[src/rtl/mem_arb_pkg.sv]
// Shared types for the byte-serial memory port arbiter: sequencer states, owner, lane helper.
package mem_arb_pkg;

   typedef enum logic [1:0] {IDLE, ISSUE, DRAIN, RESP} state_t;

   typedef enum logic {OWN_I, OWN_D} owner_t;

   // Big-endian: byte index 0 (lowest address) lands in the most significant lane.
   function automatic int unsigned byte_lane(input int unsigned width, input int unsigned idx);
      return width - 32'd8 - 32'd8 * idx;
   endfunction

endpackage

[src/rtl/mem_port_arbiter_pick.sv]
// Two-requester picker: fixed D-over-I priority, or round-robin when ARB_RR_EN is defined.
// Combinational pick; the round-robin pointer only moves when the sequencer reports a served word.
module arb_pick
   import mem_arb_pkg::*;
(
   input  logic   clk,
   input  logic   rst,
   input  logic   i_vld_i,
   input  logic   d_vld_i,
   input  logic   upd_i,
   input  owner_t served_i,
   output logic   vld_o,
   output owner_t pick_o
);

   assign vld_o = i_vld_i | d_vld_i;

`ifdef ARB_RR_EN
   owner_t last_q, last_d;

   always_comb begin
      last_d = last_q;
      if (upd_i) begin
         last_d = served_i;
      end
   end

   // Reset to D so that I wins the first tie.
   always_ff @(posedge clk) begin
      if (rst) begin
         last_q <= OWN_D;
      end else begin
         last_q <= last_d;
      end
   end

   always_comb begin
      pick_o = OWN_D;
      if (i_vld_i && d_vld_i) begin
         pick_o = (last_q == OWN_D) ? OWN_I : OWN_D;
      end else if (i_vld_i) begin
         pick_o = OWN_I;
      end
   end
`else
   logic unused_rr;
   assign unused_rr = &{1'b0, clk, rst, upd_i, served_i};
   assign pick_o    = (d_vld_i || !i_vld_i) ? OWN_D : OWN_I;
`endif

endmodule

[src/rtl/mem_port_arbiter.sv]
// Shares a byte-wide single-port memory between fetch (I) and load/store (D), one word per grant.
// Done arrives WIDTH/8+2 cycles after the request is sampled in IDLE; ARB_RR_EN selects round-robin ties.
module mem_port_arbiter
   import mem_arb_pkg::*;
#(
   parameter int ADDR_W = 32,
   parameter int WIDTH  = 32
) (
   input  logic              clk,
   input  logic              rst,
   input  logic              i_req,
   input  logic [ADDR_W-1:0] i_addr,
   input  logic              i_flush,
   output logic              i_done,
   output logic [WIDTH-1:0]  i_rdata,
   input  logic              d_req,
   input  logic              d_we,
   input  logic [ADDR_W-1:0] d_addr,
   input  logic [WIDTH-1:0]  d_wdata,
   output logic              d_done,
   output logic [WIDTH-1:0]  d_rdata,
   output logic [ADDR_W-1:0] mem_addr,
   output logic              mem_re,
   output logic              mem_we,
   output logic [7:0]        mem_wdata,
   input  logic [7:0]        mem_rdata
);

   localparam int N     = WIDTH / 8;
   localparam int CNT_W = (N > 1) ? $clog2(N) : 1;
   localparam logic [CNT_W-1:0] CNT_LAST = CNT_W'(N - 1);
   localparam logic [WIDTH-1:0] BYTE_MASK = WIDTH'(8'hFF);

   state_t            state_q, state_d;
   owner_t            owner_q, owner_d;
   logic [ADDR_W-1:0] base_q, base_d;
   logic              we_q, we_d;
   logic [WIDTH-1:0]  wdata_q, wdata_d;
   logic [CNT_W-1:0]  cnt_q, cnt_d;
   logic [WIDTH-1:0]  rbuf_q, rbuf_d;
   logic [WIDTH-1:0]  i_rdata_q, i_rdata_d;
   logic [WIDTH-1:0]  d_rdata_q, d_rdata_d;
   logic [WIDTH-1:0]  word;
   logic              i_kill;
   logic              pick_vld;
   owner_t            pick;
   int unsigned       lane;

   arb_pick u_pick (
      .clk      (clk),
      .rst      (rst),
      .i_vld_i  (i_req & ~i_flush),
      .d_vld_i  (d_req),
      .upd_i    (state_q == RESP),
      .served_i (owner_q),
      .vld_o    (pick_vld),
      .pick_o   (pick)
   );

   always_comb begin
      state_d   = state_q;
      owner_d   = owner_q;
      base_d    = base_q;
      we_d      = we_q;
      wdata_d   = wdata_q;
      cnt_d     = cnt_q;
      rbuf_d    = rbuf_q;
      i_rdata_d = i_rdata_q;
      d_rdata_d = d_rdata_q;
      mem_addr  = '0;
      mem_re    = 1'b0;
      mem_we    = 1'b0;
      mem_wdata = '0;
      i_done    = 1'b0;
      d_done    = 1'b0;
      lane      = 0;
      // The final byte always lands in lane 0 and is merged straight from the memory port.
      word      = (rbuf_q & ~BYTE_MASK) | WIDTH'(mem_rdata);
      i_kill    = (owner_q == OWN_I) && i_flush;

      case (state_q)
         IDLE: begin
            if (pick_vld) begin
               owner_d = pick;
               base_d  = (pick == OWN_D) ? d_addr : i_addr;
               we_d    = (pick == OWN_D) && d_we;
               wdata_d = d_wdata;
               cnt_d   = '0;
               state_d = ISSUE;
            end
         end
         ISSUE: begin
            mem_addr = base_q + ADDR_W'(cnt_q);
            if (we_q) begin
               mem_we    = 1'b1;
               mem_wdata = 8'(wdata_q >> byte_lane(WIDTH, int'(cnt_q)));
            end else begin
               mem_re = 1'b1;
               if (cnt_q != '0) begin
                  lane   = byte_lane(WIDTH, int'(cnt_q) - 1);
                  rbuf_d = (rbuf_q & ~(BYTE_MASK << lane)) | (WIDTH'(mem_rdata) << lane);
               end
            end
            cnt_d = cnt_q + 1'b1;
            if (cnt_q == CNT_LAST) begin
               state_d = DRAIN;
            end
            if (i_kill) begin
               state_d = IDLE;
            end
         end
         DRAIN: begin
            if (i_kill) begin
               state_d = IDLE;
            end else begin
               state_d = RESP;
               if (!we_q) begin
                  if (owner_q == OWN_I) begin
                     i_rdata_d = word;
                  end else begin
                     d_rdata_d = word;
                  end
               end
            end
         end
         RESP: begin
            state_d = IDLE;
            if (owner_q == OWN_D) begin
               d_done = 1'b1;
            end else begin
               i_done = !i_flush;
            end
         end
         default: state_d = IDLE;
      endcase
   end

   always_ff @(posedge clk) begin
      if (rst) begin
         state_q   <= IDLE;
         owner_q   <= OWN_D;
         base_q    <= '0;
         we_q      <= 1'b0;
         wdata_q   <= '0;
         cnt_q     <= '0;
         rbuf_q    <= '0;
         i_rdata_q <= '0;
         d_rdata_q <= '0;
      end else begin
         state_q   <= state_d;
         owner_q   <= owner_d;
         base_q    <= base_d;
         we_q      <= we_d;
         wdata_q   <= wdata_d;
         cnt_q     <= cnt_d;
         rbuf_q    <= rbuf_d;
         i_rdata_q <= i_rdata_d;
         d_rdata_q <= d_rdata_d;
      end
   end

   assign i_rdata = i_rdata_q;
   assign d_rdata = d_rdata_q;

endmodule

[config.mk]
export PLATFORM = ihp-sg13g2
export DESIGN_NAME = mem_port_arbiter
export DESIGN_NICKNAME = d
export VERILOG_FILES = /design/src/rtl/mem_arb_pkg.sv /design/src/rtl/mem_port_arbiter_pick.sv /design/src/rtl/mem_port_arbiter.sv
export SDC_FILE = /design/constraint.sdc
export NUM_CORES = 1
export LEC_CHECK = 0
export BUFFER_PORTS_ARGS = -buffer_cell sg13g2_buf_4
export CAP_MARGIN = 15
export CORE_MARGIN = 20
export CORE_UTILIZATION = 30
export DETAILED_ROUTE_END_ITERATION = 10
export PLACE_DENSITY_LB_ADDON = 0.05
export SLEW_MARGIN = 20
export SYNTH_ARGS = -nofsm -noshare
export SYNTH_HDL_FRONTEND = slang
export SYNTH_SLANG_ARGS = --single-unit
[constraint.sdc]
create_clock -name clk -period 1.53 [get_ports clk]
set_input_delay 0.459 -clock clk [delete_from_list [all_inputs] [get_ports clk]]
set_output_delay 0.459 -clock clk [all_outputs]
set_load 0.01 [all_outputs]
# [Word-level counts from Yosys, hierarchy flattened]
# Index checks and enable logic that the tools add are counted.
[totals] register_bits=166 inputBits=110 out_inout_bits=108 wordCells=67
[op_classes] add_sub_neg=5 eq_ne=6 n_shift=3 mux=20 bitwise=10 n_reduce_logical=14
[op_table] operator="2-to-1 mux 32 bit" count=2
[op_table] operator="adder 32 x 2 -> 32 bit" count=1
[op_table] operator="bitwise AND 32 bit" count=1
[op_table] operator="inverter 32 bit" count=1
[op_table] operator="bitwise OR 32 bit" count=1
[op_table] operator="bitwise OR 32 x 8 -> 32 bit" count=1
[op_table] operator="<< shifter 8 x 32 -> 32 bit" count=1
[op_table] operator="<< shifter 8 x 32 -> 32 bit, first input constant" count=1
[op_table] operator="right shift 32 x 32 -> 8 bit" count=1
[op_table] operator="2-to-1 mux 8 bit" count=2
[op_table] operator="2-to-1 mux 2 bit" count=5
[op_table] operator="2-to-1 mux 1 bit" count=9
[op_table] operator="case mux 2 bit (4 select lines)" count=1
[op_table] operator="AND reduction 4 bit" count=2
[op_table] operator="subtractor 6 x 6 -> 7 bit, first input constant" count=1
[op_table] operator="== test 2 bit, second input constant" count=3
[op_table] operator="AND reduction 2 bit" count=3
[op_table] operator="subtractor 5 x 5 -> 6 bit, first input constant" count=1
[op_table] operator="inverter 1 bit" count=4
[op_table] operator="case mux 2 bit (2 select lines)" count=1
[op_table] operator="nonzero test 2 bit" count=2
[op_table] operator="!= test 3 bit, second input constant" count=1
[op_table] operator="AND reduction 3 bit" count=1
[op_table] operator="subtractor 2 x 1 -> 3 bit, second input constant" count=1
[op_table] operator="other kinds (9)" count=11

# [Depth between registers and ports, before layout]
# Gate-level depths: netlist of run 1.
[depth] ltp_word=6 depth_mapped=8 ltp_nobuf=5

# [Modules after synthesis]
# Synthesis of run 1 repeated with hierarchy kept, for this count alone.
[unflattened] cells_unflattened=928 area_unflattened_um2=14905.3
[by_module_without_submodules] mod="mem_port_arbiter" n_inst=1 cells_per_inst=926 area_per_inst_um2=14887.1 seq_area_each_um2=7740.2
[by_module_without_submodules] mod="arb_pick" n_inst=1 cells_per_inst=2 area_per_inst_um2=18.1 seq_area_each_um2=0.0

# [Worst setup path after synthesis of run 1]
# Ideal clock, no wire load.
[synth_path] kind="reg2out" startpoint="register base_q[3]" endpoint="output mem_addr[18]" arrival_time_ns=1.150 required_time_ns=1.071 slack_ns=-0.079 path_stages_with_launch=9 path_buffers=3 path_cell_list="dfrbpq_1 > and2_2 > and4_1 > buf_2 > nand3_1 > buf_4 > buf_16 > nor4_2 > mux2_1"
[synth_via] elab_chain_cells=2
[synth_rtl] element="start, declared" line_no="mem_port_arbiter.sv:36" text="logic [ADDR_W-1:0] base_q, base_d;"
[synth_rtl] element="start signal, assigned" line_no="mem_port_arbiter.sv:152" text="base_q <= base_d;"
[synth_rtl] element="adder 32 x 2 -> 32 bit" line_no="mem_port_arbiter.sv:93" text="mem_addr = base_q + ADDR_W'(cnt_q);"
[synth_rtl] element="2-to-1 mux 32 bit" line_no="mem_port_arbiter.sv:81" text="case (state_q)"
[synth_rtl] element="end, declared" line_no="mem_port_arbiter.sv:22" text="output logic [ADDR_W-1:0] mem_addr,"
# Every way passes these cells.

# [Worst setup path after layout of run 1]
[layout_path] startpoint="register base_q[4]" endpoint="output mem_addr[21]"
# Same word-level chain as after synthesis.

==> run_results.csv, run 1 <==
group,metric,value,unit
grt,grt_pass1_vias,8397,
sta,max_slew_margin,0.889,
yosys,avgSynthCellArea,16.0,um^2
detailed_routing,drc,0,
yosys,ys_seq_area_frac,0.517,
grt,track_usage,0.0737,
worst_hold_path,worstHoldStart,"d_wdata[9]",
grt,gr-max-usage-layer,"Metal2",
cts,clock_path_buffers,3,
finish,final_area,22600,um^2
sta,setup_violations,40,
finish,diodes,0,
sta,slew_violations,0,
cts,clkTransAtPathRegs,30,ps
sta,worst_slack,-469,ps
critical_path,reg2reg_from,"state_q[0]$_SDFFE_PP0P_",
grt,grt_start_max_net_pins,17,
detailed_routing,first_iter_violations,219,
yosys,synth_seq_cells,158,
pwr,cellPowerDensity,509,nW/um^2
die,core_area,48900,um^2
yosys,yosys.cell_types.count,35,
cts,cts_root_buf,"buf_8",
cts,ctsHoldBuffers,0,
placement,place_area,20200,um^2
critical_path,r2r-end,"d_rdata[9]$_SDFFE_PP0P_",
cts,numCtsBuffers,49,
finish,synthToLayoutAreaGrowth,50.6,%
yosys,synth_area,15000,um^2
detailed_routing,post_drt_wl_per_cell,26.1,um
sta,finalCritPeriodShare,1.31,
die,initial_utilization,0.306,
cts,clock-sinks,158,
critical_path,critPathRequiredTime,1070,ps
grt,use_metal4,0,
die,die_area,69400,um^2
finish,fin_util,0.461,
sta,drv_fanout,1,
cts,h-tree-depth,5,
critical_path,cpMaxStageDelayCell,"and4_2",
detailed_routing,drt-vias-per-instance,5.17,
die,io_pins,218,
pwr,leakagePower,1790,nW
critical_path,endpoint_kind,"output port",
worst_hold_path,whs_path_depth,3,
placement,routabilityCongestion,0.554,
critical_path,worstPathMaxFanout,8,
detailed_routing,postRouteWirelength,38600,um
yosys,yosysWarnings,1,
placement,dp_cells,1396,
die,die_w,263,um
critical_path,path_cells,"and2_2 > and4_2 > buf_2 > nand4_1 > buf_4 > buf_1 > o21ai_1 > a21oi_2 > buf_8",
die,std_cell_rows,58,
detailed_routing,antenna_left,0,
pwr,ir_worst_vdd,13.9,mV
worst_hold_path,holdPathEnd,"wdata_q[9]$_SDFFE_PP0P_",
detailed_routing,vias,7634,
die,taps,0,
sta,fin_crit,2000,ps
finish,layout.cells.non_filler,1477,
worst_hold_path,hold_class,"in -> reg",
detailed_routing,dr.pass1.iters,4,
grt,antenna_found_initial,0,
grt,metal2_usage,0.176,
placement,hpwl,30600,um
finish,layout.nets,1586,
sta,clock.fmax,500,MHz
critical_path,slowest_delay,210,ps
grt,grt_overflow,0,
critical_path,startpoint_type,"flip-flop",
pwr,p_total,11.5,mW
die,die_h,263,um
critical_path,crit_buf_inv,4,
critical_path,critPathArrivalTime,1540,ps
cts,cts_tree,"built",
status,status,"finished, violations left",
sta,hold_violations,0,
job,drv_cap,0,
cts,clock_latency,370,ps
sta,rsz0062_at_grt,"yes",
critical_path,r2r.worst_path.cells,6,
critical_path,rrSetupSlack,210,ps
critical_path,cp.depth,9,
grt,grt_pass1_wl,58300,um
sta,setup_tns,-12830,ps
status,violations,"fanout limit, setup timing",
grt,use_metal3,0.124,
finish,drive_gt1_frac,0.269,
placement,port_buffers,217,
critical_path,critical_path.top_delay_family,"simple AND/OR/NAND/NOR gates",
sta,worstMarginPinSlew,279,ps
critical_path,worstSetupPathType,"reg -> out",
sta,finClkSkew,9.45,ps
yosys,synthCells,934,
-- report_power, final --
part / total (mW) / internal, mW / switching, mW
Combinational: 1.08 / 0.572 / 0.512
Clock: 4.55 / 3.11 / 1.44
Sequential: 5.86 / 5.80 / 0.0630
-- flip-flops by register name, summed over array words and instances (netlist names) --
name / flops
d_rdata: 32
owner_q: 1
we_q: 1
state_q: 2
i_rdata: 32
base_q: 32
wdata_q: 32
rbuf_q: 24
cnt_q: 2
-- cells in the final DEF, fill, tap and decap left out, types with 33 or more instances in the layout --
| master | netlist | final |
|---|---|---|
| buf_4 | 4 | 218 |
| tiehi | 1 | 158 |
| dfrbpq_1 | 158 | 149 |
| nor3_1 | 37 | 33 |
| nand2_1 | 255 | 253 |
| buf_8 | 1 | 75 |
| buf_1 | 33 | 124 |
| nor2_1 | 100 | 93 |
| a21oi_1 | 132 | 127 |
| mux2_1 | 43 | 43 |
-- logic make-up after synthesis --
logic type                after synthesis  synth area share
other                                   1          0.000485
xor gates and xnor gates               13            0.0126
DFF                                   158             0.517
muxes                                  51            0.0724
and+or+nand+nor                       474             0.255
AOI/OAI and AO/OA                     146            0.0889
buffers and inverters                  91            0.0535
-- synthesized netlist by cell type --
master      n  area share
nor3_1     37       0.022
nand4_1    11      0.0080
nand2b_1    6      0.0036
nor4_1      6      0.0044
buf_1      33       0.016
tiehi       1     0.00048
nand2_2     1     0.00073
xor2_1      7      0.0068
nor2b_1    10      0.0061
buf_2      42       0.025
o21ai_1    12      0.0073
and4_1      1     0.00097
mux4_1      8       0.020
a221oi_1    1     0.00097
buf_8       1      0.0016
xnor2_1     6      0.0058
buf_4       4      0.0039
nor2_1    100       0.048
or4_1       1     0.00097
nor3_2      6      0.0065
and2_1     14      0.0085
dfrbpq_1  158        0.52
or2_1       1     0.00061
a21oi_1   132       0.080
nand3_1     8      0.0048
inv_1      10      0.0036
nand2_1   255        0.12
nor4_2      2      0.0029
and2_2      1     0.00073
a22oi_1     1     0.00072
or3_1      10      0.0085
buf_16      1      0.0030
nand3b_1    1     0.00085
and3_1      3      0.0025
mux2_1     43       0.052
-- through the flow --
| stage | setup slack [ps] | hold slack, ps |
|---|---|---|
| final | -469 | 261 |
| after global routing | -595 | 233 |
| after detailed placement | -139 | 289 |
| after floorplan | -13.6 | 277 |
| after CTS | -510 | 228 |
| after global placement | -92.8 | 285 |
-- area by class of cell --
cell class                      instances  area [um^2]
Clock buffer                           50         1510
Clock inverter                          2         10.9
Fill cell                            3014        26400
Inverter                               10         70.8
Multi-Input combinational cell        684         6620
Sequential cell                       158         7760
Tie cell                              158         1150
Timing Repair Buffer                  415         5450
-- tightest hold or removal path: stages --
cell,delay (ps)
buf_4,60
nand2_1,30
a21oi_1,50
-- per-layer routing --
layer   vias up  routed length [um]
Metal1     4161                   -
Metal2     3423               20500
Metal3       50               17700
Metal4        0                 343
Metal5        -                   0
-- timing repair --
item,in CTS,in global routing
setup buffers,18,17
hold endpoints to repair,0,0
pin swaps,17,26
resized for setup,64,41
setup endpoints to repair,43,43
-- how the worst max path moves through the flow --
stage	from	slack, ps	end
floorplan	base_q[5]$_SDFFE_PP0P_	-10	mem_addr[31]
global placement	base_q[18]$_SDFFE_PP0P_	-90	mem_addr[31]
detailed placement	base_q[5]$_SDFFE_PP0P_	-140	mem_addr[30]
CTS	base_q[3]$_SDFFE_PP0P_	-510	mem_addr[18]
global route	base_q[4]$_SDFFE_PP0P_	-590	mem_addr[18]
finish	base_q[4]$_SDFFE_PP0P_	-470	mem_addr[21]
Power figures use the tool's default switching activity.
==> inputs of run 2 (changes only) <==
--- a/config.mk
+++ b/config.mk
@@ -5,11 +5,13 @@
 export SDC_FILE = /design/constraint.sdc
 export NUM_CORES = 1
 export LEC_CHECK = 0
+export ABC_AREA = 1
 export BUFFER_PORTS_ARGS = -buffer_cell sg13g2_buf_4
 export CAP_MARGIN = 15
 export CORE_MARGIN = 20
 export CORE_UTILIZATION = 30
 export DETAILED_ROUTE_END_ITERATION = 10
+export GPL_TIMING_DRIVEN = 0
 export PLACE_DENSITY_LB_ADDON = 0.05
 export SLEW_MARGIN = 20
 export SYNTH_ARGS = -nofsm -noshare
==> run_results.csv, run 2 <==
group,metric,value,unit
status,status,"finished, violations left",
status,violations,"fanout limit, setup timing",
pwr,cellPowerDensity,583,nW/um^2
yosys,ys_seq_area_frac,0.561,
finish,layout.cells.non_filler,1424,
critical_path,reg2reg_from,"we_q$_SDFFE_PP0P_",
pwr,seqPwrFrac,0.504,
die,die_w,254,um
placement,pre_cts_ws,-1610,ps
detailed_routing,drc,0,
grt,track_usage,0.0828,
worst_hold_path,worstHoldStart,"i_addr[17]",
yosys,synth_area,13800,um^2
detailed_routing,dr.pass1.iters,4,
critical_path,r2r-end,"i_rdata[30]$_SDFFE_PP0P_",
detailed_routing,antenna_left,0,
grt,antenna_found_initial,0,
die,core_area,45300,um^2
yosys,synth_top_area_frac,0.561,
cts,clock_latency,370,ps
critical_path,r2r.worst_path.cells,9,
placement,port_buffers,216,
die,initial_utilization,0.304,
die,die_area,64700,um^2
yosys,yosys.cell_types.count,23,
critical_path,critPathArrivalTime,2530,ps
critical_path,worstPathMaxFanout,7,
sta,max_slew_margin,0.840,
detailed_routing,first_iter_violations,342,
sta,worst_slack,-1450,ps
finish,layout_commonest_cell,"buf_4",
detailed_routing,post_drt_wl_per_cell,28.4,um
detailed_routing,wl_metal2,21100,um
placement,routabilityCongestion,0.566,
sta,hold_violations,0,
detailed_routing,drt-vias-per-instance,5.18,
detailed_routing,postRouteWirelength,40500,um
finish,fillers,2810,
sta,clock.fmax,335,MHz
finish,drive_gt1_frac,0.278,
finish,synthToLayoutAreaGrowth,53.6,%
finish,final_area,21200,um^2
finish,layout.nets,1534,
die,io_pins,218,
yosys,synthCells,895,
yosys,yosysTopAreaCell,"dfrbpq_1",
sta,worstMarginPinSlew,402,ps
pwr,combPwrFrac,0.128,
pwr,clkPwrFrac,0.368,
finish,most-common-layout-cells,"215 x buf_4, 172 x a21oi_1, 158 x tiehi",
finish,fin_util,0.467,
yosys,yosysWarnings,1,
yosys,synth_area_leaders,"dfrbpq_1 56%, a21oi_1 12%, o21ai_1 9.1%",
critical_path,endpoint_kind,"output port",
critical_path,rrSetupSlack,120,ps
pwr,ir_worst_vdd,17.2,mV
cts,cts_tree,"built",
pwr,leakagePower,1630,nW
yosys,yosysMostFrequentCell,"a21oi_1",
cts,cts_root_buf,"buf_8",
sta,fin_crit,2980,ps
worst_hold_path,whs_path_depth,3,
grt,grt_overflow,0,
yosys,synth_common_cells,"180 x a21oi_1, 158 x dfrbpq_1, 155 x inv_1",
finish,diodes,0,
placement,dp_cells,1329,
detailed_routing,wl_metal3,18400,um
sta,hold_slack,262,ps
detailed_routing,vias,7378,
job,drv_cap,0,
sta,finalCritPeriodShare,1.95,
cts,numCtsBuffers,49,
sta,setup_tns,-31110,ps
yosys,synth_seq_cells,158,
placement,place_area,18600,um^2
cts,clkTransAtPathRegs,30,ps
pwr,p_total,12.3,mW
critical_path,startpoint_type,"flip-flop",
grt,grt_start_max_net_pins,17,
pwr,p_int,9.91,mW
critical_path,critPathRequiredTime,1070,ps
cts,clock_path_buffers,3,
sta,drv_fanout,1,
die,taps,0,
placement,hpwl,32500,um
yosys,avgSynthCellArea,15.4,um^2
worst_hold_path,hold_class,"in -> reg",
sta,rsz0062_at_grt,"yes",
die,die_h,254,um
sta,slew_violations,0,
sta,finClkSkew,4.18,ps
cts,ctsHoldBuffers,0,
critical_path,worstSetupPathType,"reg -> out",
yosys,synth_ff_type,"dfrbpq_1",
die,std_cell_rows,56,
worst_hold_path,holdPathEnd,"base_q[17]$_SDFFE_PP0P_",
cts,h-tree-depth,5,
sta,setup_violations,41,
grt,grt_pass1_vias,7948,
grt,grt_pass1_wl,59500,um
detailed_routing,wl_metal4,1010,um
pwr,p_switching,2.43,mW
cts,clock-sinks,158,
pwr,p_sw_frac,0.197,
## run 2: cell count changes after synthesis, moves of 43 or more
cell,previous run,this run
a21oi_1,132,180
inv_1,10,155
mux2_1,43,0
nand2_1,255,56
nor2_1,100,45
o21ai_1,12,138
## run 2: timing repair
action	CTS	global route
resized for setup	71	60
hold endpoints to repair	0	0
pin swaps	14	25
endpoints found under the setup margin	103	141
gates cloned	0	0
setup buffers	41	33
## run 2: critical path: stages, from the launching register on
cell	delay, ps
dfrbpq_2	190
nand2_2	60
o21ai_1	150
nand4_1	120
buf_2	120
nor3_2	100
nand4_1	170
nor3_2	120
nand4_1	160
nor3_2	140
nand4_1	180
buf_4	130
nor3_2	90
buf_8	110
buf_1	80
nand2_2	70
a21oi_2	90
buf_8	90
## run 2: per-layer routing
metal,GRT usage,share of wire
Metal2,0.203,0.52
Metal3,0.135,0.45
Metal4,0,0.025
Metal5,0,0
## run 2: power by group through the flow
stage               Sequential, mW  Clock [mW]  Combinational [mW]
floorplan                     6.23           0               0.669
global placement              6.26           0                1.29
detailed placement            6.26           0                1.37
CTS                           6.22        4.63                1.51
global route                  6.25        4.83                1.76
finish                        6.22        4.54                1.58
## run 2: worst max-delay path by stage
stage          depth (start not counted)           end             startpoint
4_1_cts                               17  mem_addr[27]  cnt_q[0]$_SDFFE_PP0P_
2_1_floorplan                         15  mem_addr[31]  cnt_q[0]$_SDFFE_PP0P_
3_5_place_dp                          16  mem_addr[31]  cnt_q[0]$_SDFFE_PP0P_
5_1_grt                               17  mem_addr[30]  cnt_q[0]$_SDFFE_PP0P_
6_report                              17  mem_addr[30]  cnt_q[0]$_SDFFE_PP0P_
3_3_place_gp                          15  mem_addr[27]  cnt_q[0]$_SDFFE_PP0P_
## run 2: logic make-up (layout without fill, tap and decap cells)
| kind of cell | after synthesis | after routing | synth area share |
|---|---|---|---|
| AO/OA/AOI/OAI | 356 | 356 | 0.244 |
| flip-flops | 158 | 158 | 0.561 |
| AND/OR/NAND/NOR | 162 | 162 | 0.0971 |
| buffers and inverters | 218 | 590 | 0.0966 |
| other | 1 | 158 | 0.000526 |
## run 2: layout make-up
class                           instances  area (um^2)  share of cell area
Sequential cell                       158         7750               0.366
Buffer                                 60          519              0.0245
Clock buffer                           49         1500              0.0710
Multi-Input combinational cell        518         5080               0.240
Inverter                              155          893              0.0421
Tie cell                              158         1150              0.0541
Timing Repair Buffer                  324         4270               0.202
Clock inverter                          2         10.9            0.000514
==> inputs of run 3 (changes only) <==
--- a/config.mk
+++ b/config.mk
@@ -8,12 +8,12 @@
 export ABC_AREA = 1
 export BUFFER_PORTS_ARGS = -buffer_cell sg13g2_buf_4
 export CAP_MARGIN = 15
-export CORE_MARGIN = 20
+export CORE_MARGIN = 25
 export CORE_UTILIZATION = 30
 export DETAILED_ROUTE_END_ITERATION = 10
 export GPL_TIMING_DRIVEN = 0
 export PLACE_DENSITY_LB_ADDON = 0.05
-export SLEW_MARGIN = 20
+export REMOVE_ABC_BUFFERS = 1
 export SYNTH_ARGS = -nofsm -noshare
 export SYNTH_HDL_FRONTEND = slang
 export SYNTH_SLANG_ARGS = --single-unit
==> run_results.csv, run 3 (synthesis gave the netlist of run 2 again) <==
group,metric,value,unit
die,io_pins,218,
cts,cts_root_buf,"buf_8",
sta,hold_violations,0,
critical_path,crit_buf_inv,25,
critical_path,r2r.worst_path.cells,11,
status,status,"finished, violations left",
critical_path,startpoint_type,"flip-flop",
pwr,p_total,12.3,mW
detailed_routing,post_drt_wl_per_cell,27.7,um
placement,routabilityCongestion,0.531,
finish,diodes,0,
worst_hold_path,hold_class,"in -> reg",
grt,grt_overflow,0,
sta,finalCritPeriodShare,2.03,
cts,h-tree-depth,5,
sta,clock.fmax,322,MHz
worst_hold_path,whs_path_depth,3,
cts,clkTransAtPathRegs,30,ps
critical_path,critPathArrivalTime,2650,ps
finish,layout.nets,1536,
cts,clock-sinks,158,
pwr,ir_worst_vdd,14.1,mV
sta,drv_fanout,1,
pwr,clkPwrFrac,0.371,
detailed_routing,antenna_left,0,
critical_path,critPathRequiredTime,1070,ps
sta,worstMarginPinSlew,243,ps
worst_hold_path,worstHoldStart,"i_addr[31]",
critical_path,worstSetupPathType,"reg -> out",
die,die_h,264,um
sta,worst_slack,-1570,ps
detailed_routing,first_iter_violations,327,
placement,hpwl,30400,um
sta,setup_violations,42,
finish,synthToLayoutAreaGrowth,52.5,%
placement,place_area,18300,um^2
pwr,p_int,9.85,mW
detailed_routing,drc,0,
grt,grt_start_max_net_pins,17,
detailed_routing,vias,7390,
worst_hold_path,holdPathEnd,"base_q[31]$_SDFFE_PP0P_",
critical_path,worstPathMaxFanout,3,
grt,track_usage,0.0743,
sta,finClkSkew,18.7,ps
critical_path,critical_path.top_delay_family,"buffers and inverters",
critical_path,r2r-end,"rbuf_q[29]$_SDFFE_PP0P_",
cts,clock_path_buffers,3,
critical_path,critPathMostFrequentCell,"buf_1",
pwr,p_switching,2.40,mW
pwr,leakagePower,1630,nW
critical_path,cpMaxStageDelayCell,"dfrbpq_2",
sta,max_slew_margin,0.903,
finish,final_area,21000,um^2
detailed_routing,drt-vias-per-instance,5.18,
detailed_routing,postRouteWirelength,39500,um
critical_path,startpoint,"cnt_q[1]$_SDFFE_PP0P_",
cts,ctsHoldBuffers,0,
status,violations,"fanout limit, setup timing",
cts,clock_latency,380,ps
grt,antenna_found_initial,0,
grt,grt_pass1_vias,7784,
critical_path,reg2reg_from,"state_q[0]$_SDFFE_PP0P_",
critical_path,rrSetupSlack,50,ps
critical_path,slowest_delay,200,ps
die,initial_utilization,0.305,
sta,rsz0062_at_grt,"yes",
detailed_routing,dr.pass1.iters,4,
die,die_area,69900,um^2
grt,grt_pass1_wl,57300,um
die,die_w,264,um
finish,layout.cells.non_filler,1426,
die,std_cell_rows,56,
finish,drive_gt1_frac,0.292,
finish,layout_commonest_cell,"buf_4",
pwr,combPwrFrac,0.122,
placement,port_buffers,217,
placement,pre_cts_ws,-1730,ps
pwr,cellPowerDensity,583,nW/um^2
job,drv_cap,0,
sta,slew_violations,0,
sta,fin_crit,3100,ps
cts,numCtsBuffers,49,
critical_path,endpoint_kind,"output port",
die,taps,0,
pwr,p_sw_frac,0.196,
cts,cts_tree,"built",
placement,dp_cells,1302,
finish,most-common-layout-cells,"217 x buf_4, 178 x a21oi_1, 158 x tiehi",
pwr,seqPwrFrac,0.508,
die,core_area,45200,um^2
run 3: worst max path at each step:
| stage | depth (start not counted) | slack, ps | endpoint |
|---|---|---|---|
| 6_report | 29 | -1570 | mem_addr[1] |
| 5_1_grt | 29 | -1800 | mem_addr[1] |
| 4_1_cts | 18 | -1510 | mem_addr[31] |
| 3_5_place_dp | 13 | -1730 | mem_addr[28] |
| 3_3_place_gp | 7 | -3160 | base_q[24]$_SDFFE_PP0P_ |
| 2_1_floorplan | 6 | -1540 | base_q[0]$_SDFFE_PP0P_ |
run 3: timing repair:
| action | CTS | global route |
|---|---|---|
| setup buffers | 44 | 53 |
| pin swaps | 18 | 32 |
| endpoints found under the hold margin | 0 | 0 |
| resized for setup | 109 | 55 |
| setup endpoints to repair | 113 | 112 |
run 3: area by class of cell:
cell class              count  area [um^2]
clock buffers              49         1500
clock inverters             2         10.9
fillers                  2824        24200
inverters                 155          887
multi-input cells         518         5080
flip-flops and latches    158         7750
tie cells                 158         1150
repair buffers            386         4640
run 3: layer usage:
| layer | track usage | vias up | wire, um |
|---|---|---|---|
| Metal2 | 0.179 | 3306 | 20900 |
| Metal3 | 0.124 | 58 | 18000 |
| Metal5 | 0 | - | 0 |
| Metal1 | - | 4026 | - |
| Metal4 | 0 | 0 | 638 |
run 3: per-stage QoR:
stage	hold WS [ps]	TNS (ps)	util
floorplan	268	-148630	-
global placement	278	-367740	0.389
detailed placement	280	-82150	0.404
CTS	241	-33630	0.455
global route	193	-40940	0.465
finish	262	-31340	0.465
run 3: worst reg2reg max path, stage by stage (launching register included):
cell,delay [ps]
dfrbpq_2,200
inv_4,30
nor2_2,80
inv_2,70
buf_2,90
buf_8,80
buf_1,90
nor3_2,190
buf_2,210
buf_2,180
o21ai_1,80
a21oi_1,70
run 3: power by group through the flow:
stage	logic, mW	clock network, mW	registers [mW]
finish	1.49	4.54	6.22
detailed placement	1.28	0	6.26
global route	1.67	4.84	6.25
floorplan	0.664	0	6.23
CTS	1.41	4.63	6.21
global placement	1.32	0	6.26
